[src/rtl/pooling_ctrl.sv]
// Control sequencer for a 2x2, stride-2 pooling stage fed by a raster-order pixel stream.
// It drives the x-mux, register-file write/read controls and pool enable, and flags each finished pooled pixel.
module pooling_ctrl #(
  parameter int IMG_W  = 8,
  parameter int IMG_H  = 8,
  parameter int ADDR_W = 4
) (
  input  logic                        clk,
  input  logic                        rst,
  input  logic                        start,
  input  logic                        in_valid,
  output logic                        busy,
  output logic                        done,
  output logic                        x_sel,
  output logic                        pool_en,
  output logic                        rf_wr_en,
  output logic                        rf_wr_sel,
  output logic [ADDR_W-1:0]           rf_wr_addr,
  output logic [ADDR_W-1:0]           rf_rd_addr,
  output logic                        out_valid,
  output logic [ADDR_W-1:0]           out_col,
  output logic [$clog2(IMG_H/2):0]    out_row
);

  localparam int CW   = $clog2(IMG_W);
  localparam int RW   = $clog2(IMG_H);
  localparam int OR_W = $clog2(IMG_H/2) + 1;

  localparam logic [CW-1:0] COL_LAST = CW'(IMG_W - 1);
  localparam logic [RW-1:0] ROW_LAST = RW'(IMG_H - 1);

  typedef enum logic [1:0] {
    S_IDLE = 2'd0,
    S_RUN  = 2'd1,
    S_DONE = 2'd2
  } state_t;

  state_t            state_q, state_d;
  logic [CW-1:0]     col_q, col_d;
  logic [RW-1:0]     row_q, row_d;
  logic [ADDR_W-1:0] addr_q, addr_d;
  logic [ADDR_W-1:0] ocol_q, ocol_d;
  logic [OR_W-1:0]   orow_q, orow_d;
  logic [ADDR_W-1:0] slot_s;

  assign slot_s = ADDR_W'(col_q >> 1);

  always_ff @(posedge clk or posedge rst) begin
    if (rst) begin
      state_q <= S_IDLE;
      col_q   <= '0;
      row_q   <= '0;
      addr_q  <= '0;
      ocol_q  <= '0;
      orow_q  <= '0;
    end else begin
      state_q <= state_d;
      col_q   <= col_d;
      row_q   <= row_d;
      addr_q  <= addr_d;
      ocol_q  <= ocol_d;
      orow_q  <= orow_d;
    end
  end

  // Outputs are combinational so they line up with the same-cycle pixel; the address
  // and output-position registers only remember the last values for idle cycles.
  always_comb begin
    state_d    = state_q;
    col_d      = col_q;
    row_d      = row_q;
    addr_d     = addr_q;
    ocol_d     = ocol_q;
    orow_d     = orow_q;
    busy       = 1'b0;
    done       = 1'b0;
    x_sel      = 1'b1;
    pool_en    = 1'b0;
    rf_wr_en   = 1'b0;
    rf_wr_sel  = 1'b0;
    out_valid  = 1'b0;
    rf_wr_addr = addr_q;
    rf_rd_addr = addr_q;
    out_col    = ocol_q;
    out_row    = orow_q;

    case (state_q)
      S_IDLE: begin
        if (start) begin
          state_d = S_RUN;
          col_d   = '0;
          row_d   = '0;
        end else begin
          state_d = S_IDLE;
        end
      end
      S_RUN: begin
        busy = 1'b1;
        if (in_valid) begin
          addr_d     = slot_s;
          rf_wr_addr = slot_s;
          rf_rd_addr = slot_s;
          case ({row_q[0], col_q[0]})
            2'b00: begin
              rf_wr_en = 1'b1;
            end
            2'b11: begin
              pool_en   = 1'b1;
              out_valid = 1'b1;
              out_col   = slot_s;
              out_row   = OR_W'(row_q >> 1);
              ocol_d    = slot_s;
              orow_d    = OR_W'(row_q >> 1);
            end
            default: begin
              pool_en   = 1'b1;
              rf_wr_en  = 1'b1;
              rf_wr_sel = 1'b1;
            end
          endcase
          if (col_q == COL_LAST) begin
            col_d = '0;
            if (row_q == ROW_LAST) begin
              row_d   = '0;
              state_d = S_DONE;
            end else begin
              row_d = row_q + RW'(1);
            end
          end else begin
            col_d = col_q + CW'(1);
          end
        end else begin
          state_d = S_RUN;
        end
      end
      S_DONE: begin
        done    = 1'b1;
        state_d = S_IDLE;
      end
      default: begin
        state_d = S_IDLE;
      end
    endcase
  end

endmodule

[config.mk]
export PLATFORM = asap7
export DESIGN_NAME = pooling_ctrl
export DESIGN_NICKNAME = d
export VERILOG_FILES = /design/src/rtl/pooling_ctrl.sv
export SDC_FILE = /design/constraint.sdc
export NUM_CORES = 1
export LEC_CHECK = 0
export BUFFER_PORTS_ARGS = -buffer_cell BUFx2_ASAP7_75t_R
export CORE_ASPECT_RATIO = 1.75
export CORE_MARGIN = 1
export CORE_UTILIZATION = 35
export CORNER = BC
export DETAILED_ROUTE_END_ITERATION = 12
export GPL_ROUTABILITY_DRIVEN = 1
export SYNTH_ARGS = -nofsm -noshare
export SYNTH_HDL_FRONTEND = slang
export SYNTH_SLANG_ARGS = --single-unit
[constraint.sdc]
# times in ps, capacitances in fF
create_clock -name clk -period 520 [get_ports clk]
set_clock_uncertainty 15 [all_clocks]
set_input_delay 52 -clock clk [delete_from_list [all_inputs] [get_ports clk]]
set_output_delay 52 -clock clk [all_outputs]
set_load 5 [all_outputs]
[asap7_excerpts/config.mk]
# Some lines of asap7/config.mk
# The design's config.mk overrides what is set with ?=.
export DONT_USE_CELLS          = *x1p*_ASAP7* *xp*_ASAP7*
export DONT_USE_CELLS          += SDF* ICG*
export PLACE_DENSITY ?= 0.60
export MIN_ROUTING_LAYER       ?= M2
export MIN_CLK_ROUTING_LAYER   ?= M4
export MAX_ROUTING_LAYER       ?= M7
[asap7_excerpts/tech.lef]
# Some lines of asap7/lef/asap7_tech_1x_201209.lef
LAYER M2
  TYPE ROUTING ;
  DIRECTION HORIZONTAL ;
  WIDTH 0.018 ;
  PITCH 0.045 0.036 ;
END M2
LAYER M3
  TYPE ROUTING ;
  DIRECTION VERTICAL ;
  PITCH 0.036 ;
  WIDTH 0.018 ;
END M3
LAYER M4
  TYPE ROUTING ;
  DIRECTION HORIZONTAL ;
  PITCH 0.048 ;
  WIDTH 0.024 ;
END M4
LAYER M5
  TYPE ROUTING ;
  DIRECTION VERTICAL ;
  PITCH 0.048 ;
  WIDTH 0.024 ;
END M5
LAYER M6
  TYPE ROUTING ;
  DIRECTION HORIZONTAL ;
  PITCH 0.064 ;
  WIDTH 0.032 ;
END M6
LAYER M7
  TYPE ROUTING ;
  DIRECTION VERTICAL ;
  PITCH 0.064 ;
  WIDTH 0.032 ;
  TYPE ROUTING ;
  DIRECTION VERTICAL ;
END M7
# Some lines of asap7/lef/asap7sc7p5t_28_R_1x_220121a.lef
SITE asap7sc7p5t
  CLASS CORE ;
  SIZE 0.054 BY 0.270 ;
END asap7sc7p5t
[asap7_excerpts/setRC.tcl]
# Some lines of asap7/setRC.tcl
# kohm/um and fF/um, for estimates until the routed wires are extracted.
set_layer_rc -layer M2 -resistance 4.62311E-02 -capacitance 1.84542E-01
set_layer_rc -layer M3 -resistance 3.63251E-02 -capacitance 1.53955E-01
set_layer_rc -layer M4 -resistance 2.03083E-02 -capacitance 1.89434E-01
set_layer_rc -layer M5 -resistance 1.93005E-02 -capacitance 1.71593E-01
set_layer_rc -layer M6 -resistance 1.18619E-02 -capacitance 1.76146E-01
set_layer_rc -layer M7 -resistance 1.25311E-02 -capacitance 1.47030E-01
set_wire_rc -signal -resistance 3.23151E-02 -capacitance 1.73323E-01
set_wire_rc -clock -resistance 5.13971E-02 -capacitance 1.44549E-01
[asap7_excerpts/cells.lib]
/* Parts of the Liberty data used for synthesis and timing (excerpt, values as in the source). It
   holds, for a selection of cell families, the type with the most total area after synthesis (run
   1). Some cells of the worst setup path after synthesis (run 1) are included. Some of that path's
   arcs have their delay table, with only the index points near the path's slews and loads. Where
   several tables fit an arc's edges, the slowest sets its delay; tables that set no delay on this
   path are left out. Units and nominal conditions, the same in each file, are given once.
   Everything else is left out. */
/* asap7/lib/NLDM/asap7sc7p5t_AO_RVT_FF_nldm_211120.lib.gz */
library (asap7sc7p5t_AO_RVT_FF_nldm_211120) {
  delay_model : table_lookup;
  capacitive_load_unit (1,ff);
  leakage_power_unit : "1pW";
  time_unit : "1ps";
  voltage_unit : "1V";
  nom_temperature : 0;
  nom_voltage : 0.77;
  operating_conditions (PVT_0P77V_0C) {
    process : 1;
    temperature : 0;
    voltage : 0.77;
  }
  cell (AO21x1_ASAP7_75t_R) {
    area : 0.08748;
    leakage_power () {
      value : 82.0151;
    }
    pin (Y) {
      direction : output;
      function : "(A1 * A2) + (B)";
    }
    pin (A1) {
      direction : input;
      capacitance : 0.620008;
    }
    pin (A2) {
      direction : input;
      capacitance : 0.634173;
    }
    pin (B) {
      direction : input;
      capacitance : 0.634463;
    }
  }
}
/* asap7/lib/NLDM/asap7sc7p5t_INVBUF_RVT_FF_nldm_220122.lib.gz */
library (asap7sc7p5t_INVBUF_RVT_FF_nldm_211120) {
  lu_table_template (delay_template_7x7_x1) {
    variable_1 : input_net_transition;
    variable_2 : total_output_net_capacitance;
  }
  cell (BUFx2_ASAP7_75t_R) {
    area : 0.0729;
    leakage_power () {
      value : 86.9786;
    }
    pin (Y) {
      direction : output;
      function : "A";
      timing () {
        related_pin : "A";
        timing_sense : positive_unate;
        timing_type : combinational;
        cell_rise (delay_template_7x7_x1) {
          index_1 ("20, 40");
          index_2 ("2.88, 5.76");
          values ( \
            "19.4002, 23.4934", \
            "23.184, 27.2907" \
          );
        }
        cell_fall (delay_template_7x7_x1) {
          index_1 ("5, 10");
          index_2 ("2.88, 5.76, 11.52");
          values ( \
            "15.6055, 19.421, 26.363", \
            "17.2451, 21.0313, 27.9712" \
          );
        }
      }
    }
    pin (A) {
      direction : input;
      capacitance : 0.577042;
    }
  }
  cell (INVx1_ASAP7_75t_R) {
    area : 0.04374;
    pin (Y) {
      direction : output;
      function : "!A";
      timing () {
        related_pin : "A";
        timing_sense : negative_unate;
        timing_type : combinational;
        cell_fall (delay_template_7x7_x1) {
          index_1 ("5, 10");
          index_2 ("2.88, 5.76");
          values ( \
            "9.72935, 16.3992", \
            "11.3697, 17.9746" \
          );
        }
      }
    }
    pin (A) {
      direction : input;
      capacitance : 0.683716;
    }
  }
}
/* asap7/lib/NLDM/asap7sc7p5t_OA_RVT_FF_nldm_211120.lib.gz */
library (asap7sc7p5t_OA_RVT_FF_nldm_211120) {
  lu_table_template (delay_template_7x7_x1) {
    variable_1 : input_net_transition;
    variable_2 : total_output_net_capacitance;
  }
  cell (OA21x2_ASAP7_75t_R) {
    area : 0.10206;
    pin (Y) {
      direction : output;
      function : "(A1 * B) + (A2 * B)";
      timing () {
        related_pin : "B";
        timing_sense : positive_unate;
        timing_type : combinational;
        when : "(A1 * !A2)";
        cell_rise (delay_template_7x7_x1) {
          index_1 ("10, 20");
          index_2 ("2.88, 5.76, 11.52");
          values ( \
            "19.688, 24.067, 32.0298", \
            "21.4773, 25.8598, 33.8223" \
          );
        }
      }
    }
    pin (A1) {
      direction : input;
      capacitance : 0.618357;
    }
    pin (A2) {
      direction : input;
      capacitance : 0.64849;
    }
    pin (B) {
      direction : input;
      capacitance : 0.636321;
    }
  }
}
/* asap7/lib/NLDM/asap7sc7p5t_SIMPLE_RVT_FF_nldm_211120.lib.gz */
library (asap7sc7p5t_SIMPLE_RVT_FF_nldm_250407) {
  lu_table_template (delay_template_7x7) {
    variable_1 : input_net_transition;
    variable_2 : total_output_net_capacitance;
  }
  cell (AND2x2_ASAP7_75t_R) {
    area : 0.08748;
    cell_leakage_power : 91.3895;
    leakage_power () {
      value : 91.3895;
    }
    pin (Y) {
      direction : output;
      function : "(A * B)";
    }
    pin (A) {
      direction : input;
      capacitance : 0.565527;
    }
    pin (B) {
      direction : input;
      capacitance : 0.577011;
    }
  }
  cell (NAND2x1_ASAP7_75t_R) {
    area : 0.08748;
    pin (Y) {
      direction : output;
      function : "(!A) + (!B)";
      timing () {
        related_pin : "B";
        timing_sense : negative_unate;
        timing_type : combinational;
        cell_rise (delay_template_7x7) {
          index_1 ("10, 20, 40");
          index_2 ("0.72, 1.44");
          values ( \
            "7.80387, 9.91639", \
            "10.0462, 12.84", \
            "13.3297, 16.99" \
          );
        }
      }
    }
    pin (A) {
      direction : input;
      capacitance : 1.07898;
    }
    pin (B) {
      direction : input;
      capacitance : 1.08055;
    }
  }
  cell (NOR2x1_ASAP7_75t_R) {
    area : 0.08748;
    cell_leakage_power : 45.8729;
    leakage_power () {
      value : 45.8729;
    }
    pin (Y) {
      direction : output;
      function : "(!A * !B)";
    }
    pin (A) {
      direction : input;
      capacitance : 1.08944;
    }
    pin (B) {
      direction : input;
      capacitance : 1.10419;
    }
  }
  cell (OR3x1_ASAP7_75t_R) {
    area : 0.08748;
    pin (Y) {
      direction : output;
      function : "(A) + (B) + (C)";
      timing () {
        related_pin : "C";
        timing_sense : positive_unate;
        timing_type : combinational;
        cell_fall (delay_template_7x7) {
          index_1 ("5, 10, 20");
          index_2 ("0.72, 1.44");
          values ( \
            "19.7481, 22.3152", \
            "20.6325, 23.1986", \
            "22.3352, 24.8895" \
          );
        }
      }
    }
    pin (A) {
      direction : input;
      capacitance : 0.653695;
    }
    pin (B) {
      direction : input;
      capacitance : 0.613187;
    }
    pin (C) {
      direction : input;
      capacitance : 0.646268;
    }
  }
}
/* asap7/lib/NLDM/asap7sc7p5t_SEQ_RVT_FF_nldm_220123.lib */
library (asap7sc7p5t_SEQ_RVT_FF_nldm_220123) {
  cell (DFFASRHQNx1_ASAP7_75t_R) {
    area : 0.37908;
    leakage_power () {
      value : 190.671;
    }
    pin (QN) {
      direction : output;
      function : "IQN";
    }
    pin (CLK) {
      direction : input;
      capacitance : 0.503152;
    }
    pin (D) {
      direction : input;
      capacitance : 0.623429;
    }
    pin (RESETN) {
      direction : input;
      capacitance : 0.802909;
    }
    pin (SETN) {
      direction : input;
      capacitance : 1.16446;
    }
    ff (IQN,IQNN) {
      clear : "!SETN";
      clocked_on : "CLK";
      next_state : "!D";
      preset : "!RESETN";
    }
  }
}
-- Cells and area after synthesis (run 1), for the excerpt's cell types
- instances and area (library cell ; count ; area (um^2)):
    DFFASRHQNx1 ; 19 ; 7.203
    AND2x2 ; 8 ; 0.700
    AO21x1 ; 8 ; 0.700
    NOR2x1 ; 8 ; 0.700
    BUFx2 ; 6 ; 0.437
    OA21x2 ; 4 ; 0.408
    INVx1 ; 7 ; 0.306
    NAND2x1 ; 3 ; 0.262
    OR3x1 ; 2 ; 0.175
    other types (17) ; 27 ; 3.149
    total ; 92 ; 14.041

-- Cell delays on the worst setup path before layout (run 1)
No wires, ideal clock.
- path kind: input to output
- arrival at the input port: 52.0 ps
- arcs (library cell ; pins ; edges ; slew at the input (ps) ; load (fF) ; arc delay (ps)):
    INVx1 ; A to Y ; rise to fall ; 0.0 ; 3.03 ; 8.4
    OR3x1 ; C to Y ; fall to fall ; 15.6 ; 0.58 ; 21.1
    BUFx2 ; A to Y ; fall to fall ; 8.5 ; 10.55 ; 26.3
    NAND2x1 ; B to Y ; fall to rise ; 28.8 ; 0.64 ; 11.1
    OA21x2 ; B to Y ; rise to rise ; 12.2 ; 6.20 ; 25.1
    BUFx2 ; A to Y ; rise to rise ; 22.8 ; 5.00 ; 22.9
- data arrival time: 167.0 ps
- data required time: 453.0 ps
- slack: 286.0 ps

==> qor.txt, run 1 <==
Final HPWL DP: 213 um
Crit path time final: 298 ps
Post-place instance area: 17.5 um^2
Worst Tran Pin Value: 121 ps
Global-route wire length before repair: 425 um
Worst vdd ir: 3.45 mV
Min-delay worst type: input port to flip-flop
Die area: 70.4 um^2
Async SR Flop Fraction: 1.00
Ys Warns: 1
Syn avg cell area: 0.153 um^2
Clk Latency, worst-skew pair: 34 ps
Non-filler cells, final: 190
Worst-path clk slew: 24 ps
Row count: 30
Grt ovf: 0
Fill cell count: 222
Register area: 7.20 um^2
Layout area overhead: 26.9%
# hold bufs at CTS: 0
Worst-case reg-to-reg path depth: 6
Initial core utilization: 0.365
#FFs+latches synth: 19
Post-cts resize count: 0
Num ports: 26
Vias/cell: 4.88
Hold violation count in the final report: 0
Most common flop cell mapped by yosys: DFFASRHQNx1
Post-Place Setup Slack: 263 ps
Fin area: 17.8 um^2
DRT Pass-1 Iters: 2
Net count, final: 135
Deepest clock path buffer count: 2
CP arrival: 231 ps
Core box area: 38.5 um^2
Worst setup margin: 222 ps
Static leakage: 7.64 nW
CTS tree: done
Chip width: 6.79 um
Area of the multi-input gates: 5.48 um^2
Final setup viols: 0
Residual DRC: 0
Die height: 10.4 um
Tcrit/Tclk final: 0.574
Worst Setup End Kind: output pin
Main area contributors after synthesis: DFFASRHQNx1 51%, AND2x2 5.0%, AO21x1 5.0%
Num Clock Sinks: 19
Hold Crit Depth: 3
Largest net degree at the start of global routing: 20
Status: finished, final reports clean
Worst hold margin: 22.5 ps
Final TNS setup: 0 ps
Post-synthesis sequential area ratio: 0.513
Total GRT Usage: 0.0493
Slew Viols, Final: 0
RSZ-0062 raised after global routing: no
Startpoint Class: flip-flop
CTS H-Tree Depth: 1
Port bufs: 24
Antenna cell count: 0
Post-route antenna net violation count: 0
Post-Synthesis Cells: 92
Clock root buffer: BUFx2
Post-Syn Area: 14.0 um^2
Total Wirelength: 266 um
Post-CTS setup buffer count: 0
Top cell type's share of synthesized area: 0.513
Synth area leader: DFFASRHQNx1
Global placement routability congestion: 0.493
Max Clk Rate: 3.35 GHz
Num CTS Buffers: 3
Initial drt markers: 4
Maxcap violations: 0
Critical path class: flip-flop to output pin
Worst-path fanout max: 8
Vias: 928
Proportion of layout cells with a drive suffix above 1: 0.369
WP data required: 453 ps
Wire per inst: 1.40 um
DP Cell Count: 186
Slew headroom: 0.623
Number of library cell types mapped by synthesis: 26
Power per cell area: 12800 nW/um^2
Vias in the first global route: 908
## where the power goes
group	leakage [nW]	switching [mW]	internal (mW)
clock network	0.174	0.0167	0.0103
registers	2.13	0.0199	0.0741
logic	5.34	0.0636	0.0431
## cell usage after synthesis, types with 2 or more instances
| cell type | number |
|---|---|
| DFFASRHQNx1 | 19 |
| AND2x2 | 8 |
| AO21x1 | 8 |
| NOR2x1 | 8 |
| INVx1 | 7 |
| BUFx2 | 6 |
| AOI21x1 | 5 |
| OA21x2 | 4 |
| NAND2x1 | 3 |
| OAI21x1 | 3 |
| AND3x1 | 2 |
| BUFx6f | 2 |
| OR2x2 | 2 |
| OR3x1 | 2 |
| OR4x1 | 2 |
## flip-flops by register name, summed over array words and instances (netlist names)
name	cells
row_q	3
col_q	3
ocol_q	4
addr_q	4
orow_q	3
state_q	2
## final cells by class
| cell class | instances | share of cell area |
|---|---|---|
| flip-flops and latches | 19 | 0.404 |
| multi-input cells | 54 | 0.308 |
| repair buffers | 24 | 0.0982 |
| well taps | 60 | 0.0982 |
| tie cells | 20 | 0.0491 |
| inverters | 9 | 0.0262 |
| clock buffers | 4 | 0.0164 |
## cell usage in the layout (no fill, tap or decap), types with 2 or more instances in the layout
cell type,n
OR3x1,2
DFFASRHQNx1,19
AO21x1,8
TIEHIx1,20
AOI21x1,5
AND3x1,2
OR2x2,2
NAND2x1,3
OR4x1,2
OA21x2,4
AND2x2,8
BUFx2,28
OAI21x1,3
INVx1,7
NOR2x1,8
## worst paths after layout
check                        endpoint  startpoint  slack, ps
min in group asynchronous   addr_q[3]         rst         28
min                        state_q[0]       start         22
max in group asynchronous   ocol_q[0]         rst        440
max reg2reg                 ocol_q[0]  state_q[0]        323
max                        out_col[0]  state_q[0]        222
min reg2reg                 orow_q[0]   orow_q[0]         23
## stage by stage
step	utilization	total power, mW
detailed placement	0.455	0.203
global route	0.463	0.235
global placement	0.455	0.201
floorplan	-	0.184
CTS	0.463	0.230
finish	0.463	0.228
## kinds of logic (layout without fill, tap and decap cells)
logic type	Yosys count	after routing	share of synthesized area
flip-flops	19	19	0.513
AND/OR/NAND/NOR	31	31	0.211
XOR/XNOR	1	1	0.0114
AO/OA/AOI/OAI	22	22	0.168
other	1	20	0.00312
buffers and inverters	18	37	0.0935
## critical path, cell delays in order, from the launching register on
cell and delay [ps]:
DFFASRHQNx1 61, INVx2 11, AND3x1 39, NAND2x2 22
INVx5 13, AND2x2 18, AOI21x1 8, BUFx2 22
## routing by layer
metal  up-vias  routed length (um)  track usage
M1         347                   -            -
M2         516                  85       0.0904
M3          45                 149        0.106
M4          20                  17       0.0163
M5           0                  14       0.0250
M6           0                   0            0
M7           -                   0            0
Note: power is estimated with default switching activity, not from simulation.
==> run 2, diff against run 1 <==
==> constraint.sdc (replaced) <==
# times in ps, capacitances in fF
create_clock -name clk -period 250 [get_ports clk]
set_clock_uncertainty 15 [all_clocks]
set_input_delay 25 -clock clk [delete_from_list [all_inputs] [get_ports clk]]
set_output_delay 25 -clock clk [all_outputs]
set_load 5 [all_outputs]
==> run 2 against run 1 <==
Effect of this change:
- sequential power increased by 97%
- register-to-register slack worse by 260 ps
- first-iteration DRC count rose by 50%
- sequential share of layout area shrank 1.9 points
- global-route usage barely moved
- die area unchanged
- highest routed layer unchanged
==> qor.txt, run 2 (synthesis results as in run 1) <==
NetSw: 213 uW
Status: finished, final reports clean
Port bufs: 24
M3 WL post-DR: 148 um
DRT Pass-1 Iters: 3
Power per cell area: 27300 nW/um^2
Chip width: 6.79 um
Min-delay worst type: input port to flip-flop
Bufs and invs on worst path: 3
Row count: 30
WP data required: 210 ps
Most frequent cells in the layout: 29 x BUFx2, 20 x TIEHIx1, 19 x DFFASRHQNx1
Deepest clock path buffer count: 2
Fill cell count: 214
Initial core utilization: 0.365
Vias/cell: 4.79
Max Clk Rate: 4.12 GHz
Largest net degree at the start of global routing: 20
Net count, final: 143
Slew Viols, Final: 0
Maxcap violations: 0
Num ports: 26
Worst Tran Pin Value: 121 ps
Layout area overhead: 33.0%
Worst-path clk slew: 24 ps
Area of the multi-input gates: 5.51 um^2
WL M2: 80 um
Residual DRC: 0
Clock root buffer: BUFx2
Vias: 949
Total Wirelength: 262 um
Die height: 10.4 um
Worst-path fanout max: 8
Core box area: 38.5 um^2
Post-route antenna net violation count: 0
Num Clock Sinks: 19
Startpoint Class: flip-flop
Static leakage: 8.48 nW
Vias in the first global route: 953
Sequential power share: 0.363
Register area: 7.20 um^2
Initial drt markers: 6
RR Startpoint: col_q[0]
Switching Share: 0.417
Slew headroom: 0.622
Gate power share: 0.480
Largest registers: addr_q: 4 flops, ocol_q: 4 flops
Final HPWL DP: 206 um
CP Launch Point: state_q[0]
Antenna cell count: 0
Final setup viols: 0
Power share of the clock group: 0.157
Global-route wire length before repair: 429 um
Crit path time final: 243 ps
Slowest-stage cell, CP: DFFASRHQNx1
Total GRT Usage: 0.0492
Top delay family on crit path: simple AND/OR/NAND/NOR gates
Worst Setup End Kind: output pin
Internal: 298 uW
Max incr delay on CP: 57 ps
Worst hold margin: 9.79 ps
CTS tree: done
Global placement routability congestion: 0.499
Critical path class: flip-flop to output pin
CP Cell Sequence: INVx2 -> AND3x2 -> NAND2x2 -> INVx5 -> AND2x2 -> AOI21x1 -> BUFx2
Num CTS Buffers: 3
Wire per inst: 1.32 um
Hold violation count in the final report: 0
CP arrival: 203 ps
Most common cell after layout, fill and taps aside: BUFx2
Grt ovf: 0
Tcrit/Tclk final: 0.971
Worst vdd ir: 7.55 mV
CTS H-Tree Depth: 1
Worst hold path startpoint: in_valid
Clk Latency, worst-skew pair: 34 ps
Proportion of layout cells with a drive suffix above 1: 0.420
M4 WL: 15 um
Fin area: 18.7 um^2
Post-place instance area: 17.8 um^2
Die area: 70.4 um^2
[run 2: changes by cell type in the layout (fill, tap and decap cells not counted), sizes merged]
cell  before  now
BUF       28   36
[run 2: layer usage]
layer | part of all wire | vias to the layer above | global-route usage
M1 | - | 363 | -
M2 | 0.31 | 531 | 0.0874
M3 | 0.56 | 37 | 0.103
M4 | 0.057 | 18 | 0.0182
M5 | 0.065 | 0 | 0.0296
M6 | 0 | 0 | 0
M7 | 0 | - | 0
[run 2: final timing paths]
kind                         endpoint  slack [ps]  cells past startpoint
max                        out_col[1]           7                      7
min                        state_q[0]          10                      5
max reg2reg                state_q[0]          67                      6
min reg2reg                 orow_q[1]          22                      1
max in group asynchronous    col_q[2]         186                      3
min in group asynchronous   addr_q[2]          11                      3
[run 2: cell type report]
| type | count | area share |
|---|---|---|
| Sequential cell | 19 | 0.386 |
| Multi-Input combinational cell | 54 | 0.295 |
| Timing Repair Buffer | 32 | 0.130 |
| Tap cell | 60 | 0.0937 |
| Tie cell | 20 | 0.0468 |
| Inverter | 9 | 0.0250 |
| Clock buffer | 4 | 0.0242 |
[run 2: timing repair]
item	in CTS	in global routing
pin swaps	1	0
endpoints found under the setup margin	8	4
hold buffers	2	1
endpoints found under the hold margin	1	1
setup buffers	0	2
gates cloned	0	0
resized for setup	1	2
[run 2: per-stage QoR]
| stage | std cells | util | power, mW | TNS, ps | setup slack, ps |
|---|---|---|---|---|---|
| 3_3_place_gp | 189 | 0.462 | 0.428 | 0 | 41.4 |
| 3_5_place_dp | 189 | 0.462 | 0.430 | 0 | 37.4 |
| 6_report | 198 | 0.485 | 0.510 | 0 | 7.19 |
| 5_1_grt | 198 | 0.485 | 0.527 | -0.279 | -0.279 |
| 2_1_floorplan | 111 | - | 0.382 | 0 | 43.1 |
| 4_1_cts | 195 | 0.478 | 0.510 | 0 | 0.0861 |
[run 2: worst register-to-register path, stage by stage, from the launching register on]
cell	delay, ps
DFFASRHQNx1	48
BUFx3	23
OR3x1	28
OR4x1	34
OAI21x1	12
NAND2x1	7
BUFx2	14
[run 2: power groups by stage]
stage	Sequential [mW]	Clock [mW]	Combinational, mW
3_5_place_dp	0.189	0	0.241
2_1_floorplan	0.183	0	0.199
5_1_grt	0.188	0.0846	0.254
6_report	0.185	0.0799	0.245
4_1_cts	0.186	0.0810	0.243
3_3_place_gp	0.189	0	0.239
==> run 3, diff against run 2 <==
--- a/config.mk
+++ b/config.mk
@@ -10,6 +10,7 @@
 export CORE_MARGIN = 1
 export CORE_UTILIZATION = 35
 export CORNER = BC
+export CTS_BUF_LIST = BUFx8_ASAP7_75t_R
 export DETAILED_ROUTE_END_ITERATION = 12
 export GPL_ROUTABILITY_DRIVEN = 1
 export SYNTH_ARGS = -nofsm -noshare
==> run 3 against run 2 <==
Effect of this change:
- flip-flop and latch count unchanged
- power increased by 2.7%
- fmax is 0.36% higher
- combinational power hardly changed
- register-to-register slack better by 3 ps
- sequential power is essentially flat
- clock power up 19%
- first-iteration DRC count is 120% higher
- worst hold slack got worse by 7.9 ps
- global-route usage grew 0.073 points
- routed wire length fell by 0.38%
- final cell count shrank 0.51%
- critical path type unchanged
- critical endpoint is now out_row[0]
==> qor.txt, run 3 (synthesis results as in run 1) <==
Hold violation count in the final report: 0
Final TNS setup: 0 ps
Global-route wire length before repair: 428 um
Bufs and invs on worst path: 3
Min-delay worst type: input port to asynchronous set/reset pin
Max incr delay on CP: 54 ps
M4 WL: 16 um
Final HPWL DP: 206 um
Most common cell after layout, fill and taps aside: BUFx2
CTS tree: done
Largest net degree at the start of global routing: 20
Num CTS Buffers: 3
Wire per inst: 1.32 um
Num Clock Sinks: 19
Largest registers: addr_q: 4 flops, ocol_q: 4 flops
Status: finished, final reports clean
Post-route antenna net violation count: 0
CP arrival: 202 ps
Grt ovf: 0
DRT Pass-1 Iters: 2
Row count: 30
Core box area: 38.5 um^2
Port bufs: 24
Max Used Layer: M5
Die height: 10.4 um
Total Wirelength: 261 um
Layout area overhead: 33.2%
Worst-path clk slew: 11 ps
Die area: 70.4 um^2
M3 WL post-DR: 148 um
Clock root buffer: BUFx8
Critical path class: flip-flop to output pin
Global placement routability congestion: 0.499
Chip width: 6.79 um
WP data required: 210 ps
Fin util: 0.486
RSZ-0062 raised after global routing: no
Crit path time final: 242 ps
Net count, final: 142
Top delay family on crit path: simple AND/OR/NAND/NOR gates
Max Clk Rate: 4.13 GHz
Clk Latency, worst-skew pair: 34 ps
Vias/cell: 4.79
Post-place instance area: 17.8 um^2
Worst Tran Pin Value: 119 ps
Residual DRC: 0
Num ports: 26
Startpoint Class: flip-flop
Worst vdd ir: 8.17 mV
CP Cell Sequence: INVx2 -> AND3x1 -> NAND2x2 -> INVx5 -> AND2x2 -> AOI21x1 -> BUFx2
WL M2: 78 um
Most frequent cells in the layout: 26 x BUFx2, 20 x TIEHIx1, 19 x DFFASRHQNx1
Antenna cell count: 0
Slew headroom: 0.629
Vias: 943
Fin area: 18.7 um^2
Proportion of layout cells with a drive suffix above 1: 0.409
Maxcap violations: 0
Final setup viols: 0
Fill cell count: 213
Worst Setup End Kind: output pin
Slowest-stage cell, CP: DFFASRHQNx1
Total GRT Usage: 0.0499
Initial drt markers: 13
Initial core utilization: 0.365
Deepest clock path buffer count: 2
Power per cell area: 28000 nW/um^2
Worst-path fanout max: 8
Slew Viols, Final: 0
Vias in the first global route: 952
CTS H-Tree Depth: 1
Tcrit/Tclk final: 0.968
Static leakage: 8.51 nW
==> run 3: cell count changes in the layout (fill, tap and decap cells not counted) <==
cell / before / now
INVx2: 1 / 2
BUFx12: 1 / 0
BUFx3: 6 / 5
BUFx8: 0 / 3
AND3x1: 1 / 2
BUFx2: 29 / 26
AND3x2: 1 / 0
==> run 3: per-stage QoR <==
step	std cells	power [mW]	hold WS (ps)	worst slack [ps]
2_1_floorplan	111	0.382	18.3	43.1
3_3_place_gp	189	0.428	22.2	41.4
3_5_place_dp	189	0.430	22.4	37.4
4_1_cts	195	0.526	4.90	1.04
5_1_grt	197	0.541	5.95	1.40
6_report	197	0.524	1.90	8.07
==> run 3: worst paths after layout <==
check / to / from / cells after the start / slack [ps]
worst min register to register: orow_q[1] / orow_q[1] / 1 / 22
worst max register to register: state_q[0] / col_q[0] / 6 / 70
worst min-delay path: addr_q[2] / rst / 2 / 2
max in group asynchronous: orow_q[1] / rst / 2 / 198
min in group clk: state_q[0] / in_valid / 5 / 12
worst max-delay path: out_row[0] / state_q[0] / 7 / 8
==> run 3: what timing repair did <==
item	4_1_cts	5_1_grt
setup buffers	0	2
hold buffers	2	0
resized for setup	1	0
pin swaps	0	1
endpoints found under the setup margin	2	4
hold endpoints to repair	1	0
==> run 3: per-layer routing <==
metal  vias up  global-route usage
M1         361                   -
M2         524              0.0862
M3          40               0.103
M4          18              0.0182
M5           0              0.0348
M6           0                   0
M7           -                   0
==> run 3: power breakdown <==
part / switching, mW / total, mW / internal, mW / leakage (nW)
combinational: 0.144 / 0.243 / 0.0984 / 5.89
sequential: 0.0309 / 0.186 / 0.155 / 2.13
clock: 0.0391 / 0.0948 / 0.0557 / 0.489
==> run 3: final cells by class <==
type	instances	area [um^2]	share of cell area
Tie cell	20	0.875	0.0468
Multi-Input combinational cell	54	5.50	0.294
Clock inverter	1	0.0583	0.00312
Clock buffer	3	0.525	0.0281
Timing Repair Buffer	31	2.33	0.125
Inverter	9	0.467	0.0249
Tap cell	60	1.75	0.0935
Sequential cell	19	7.20	0.385
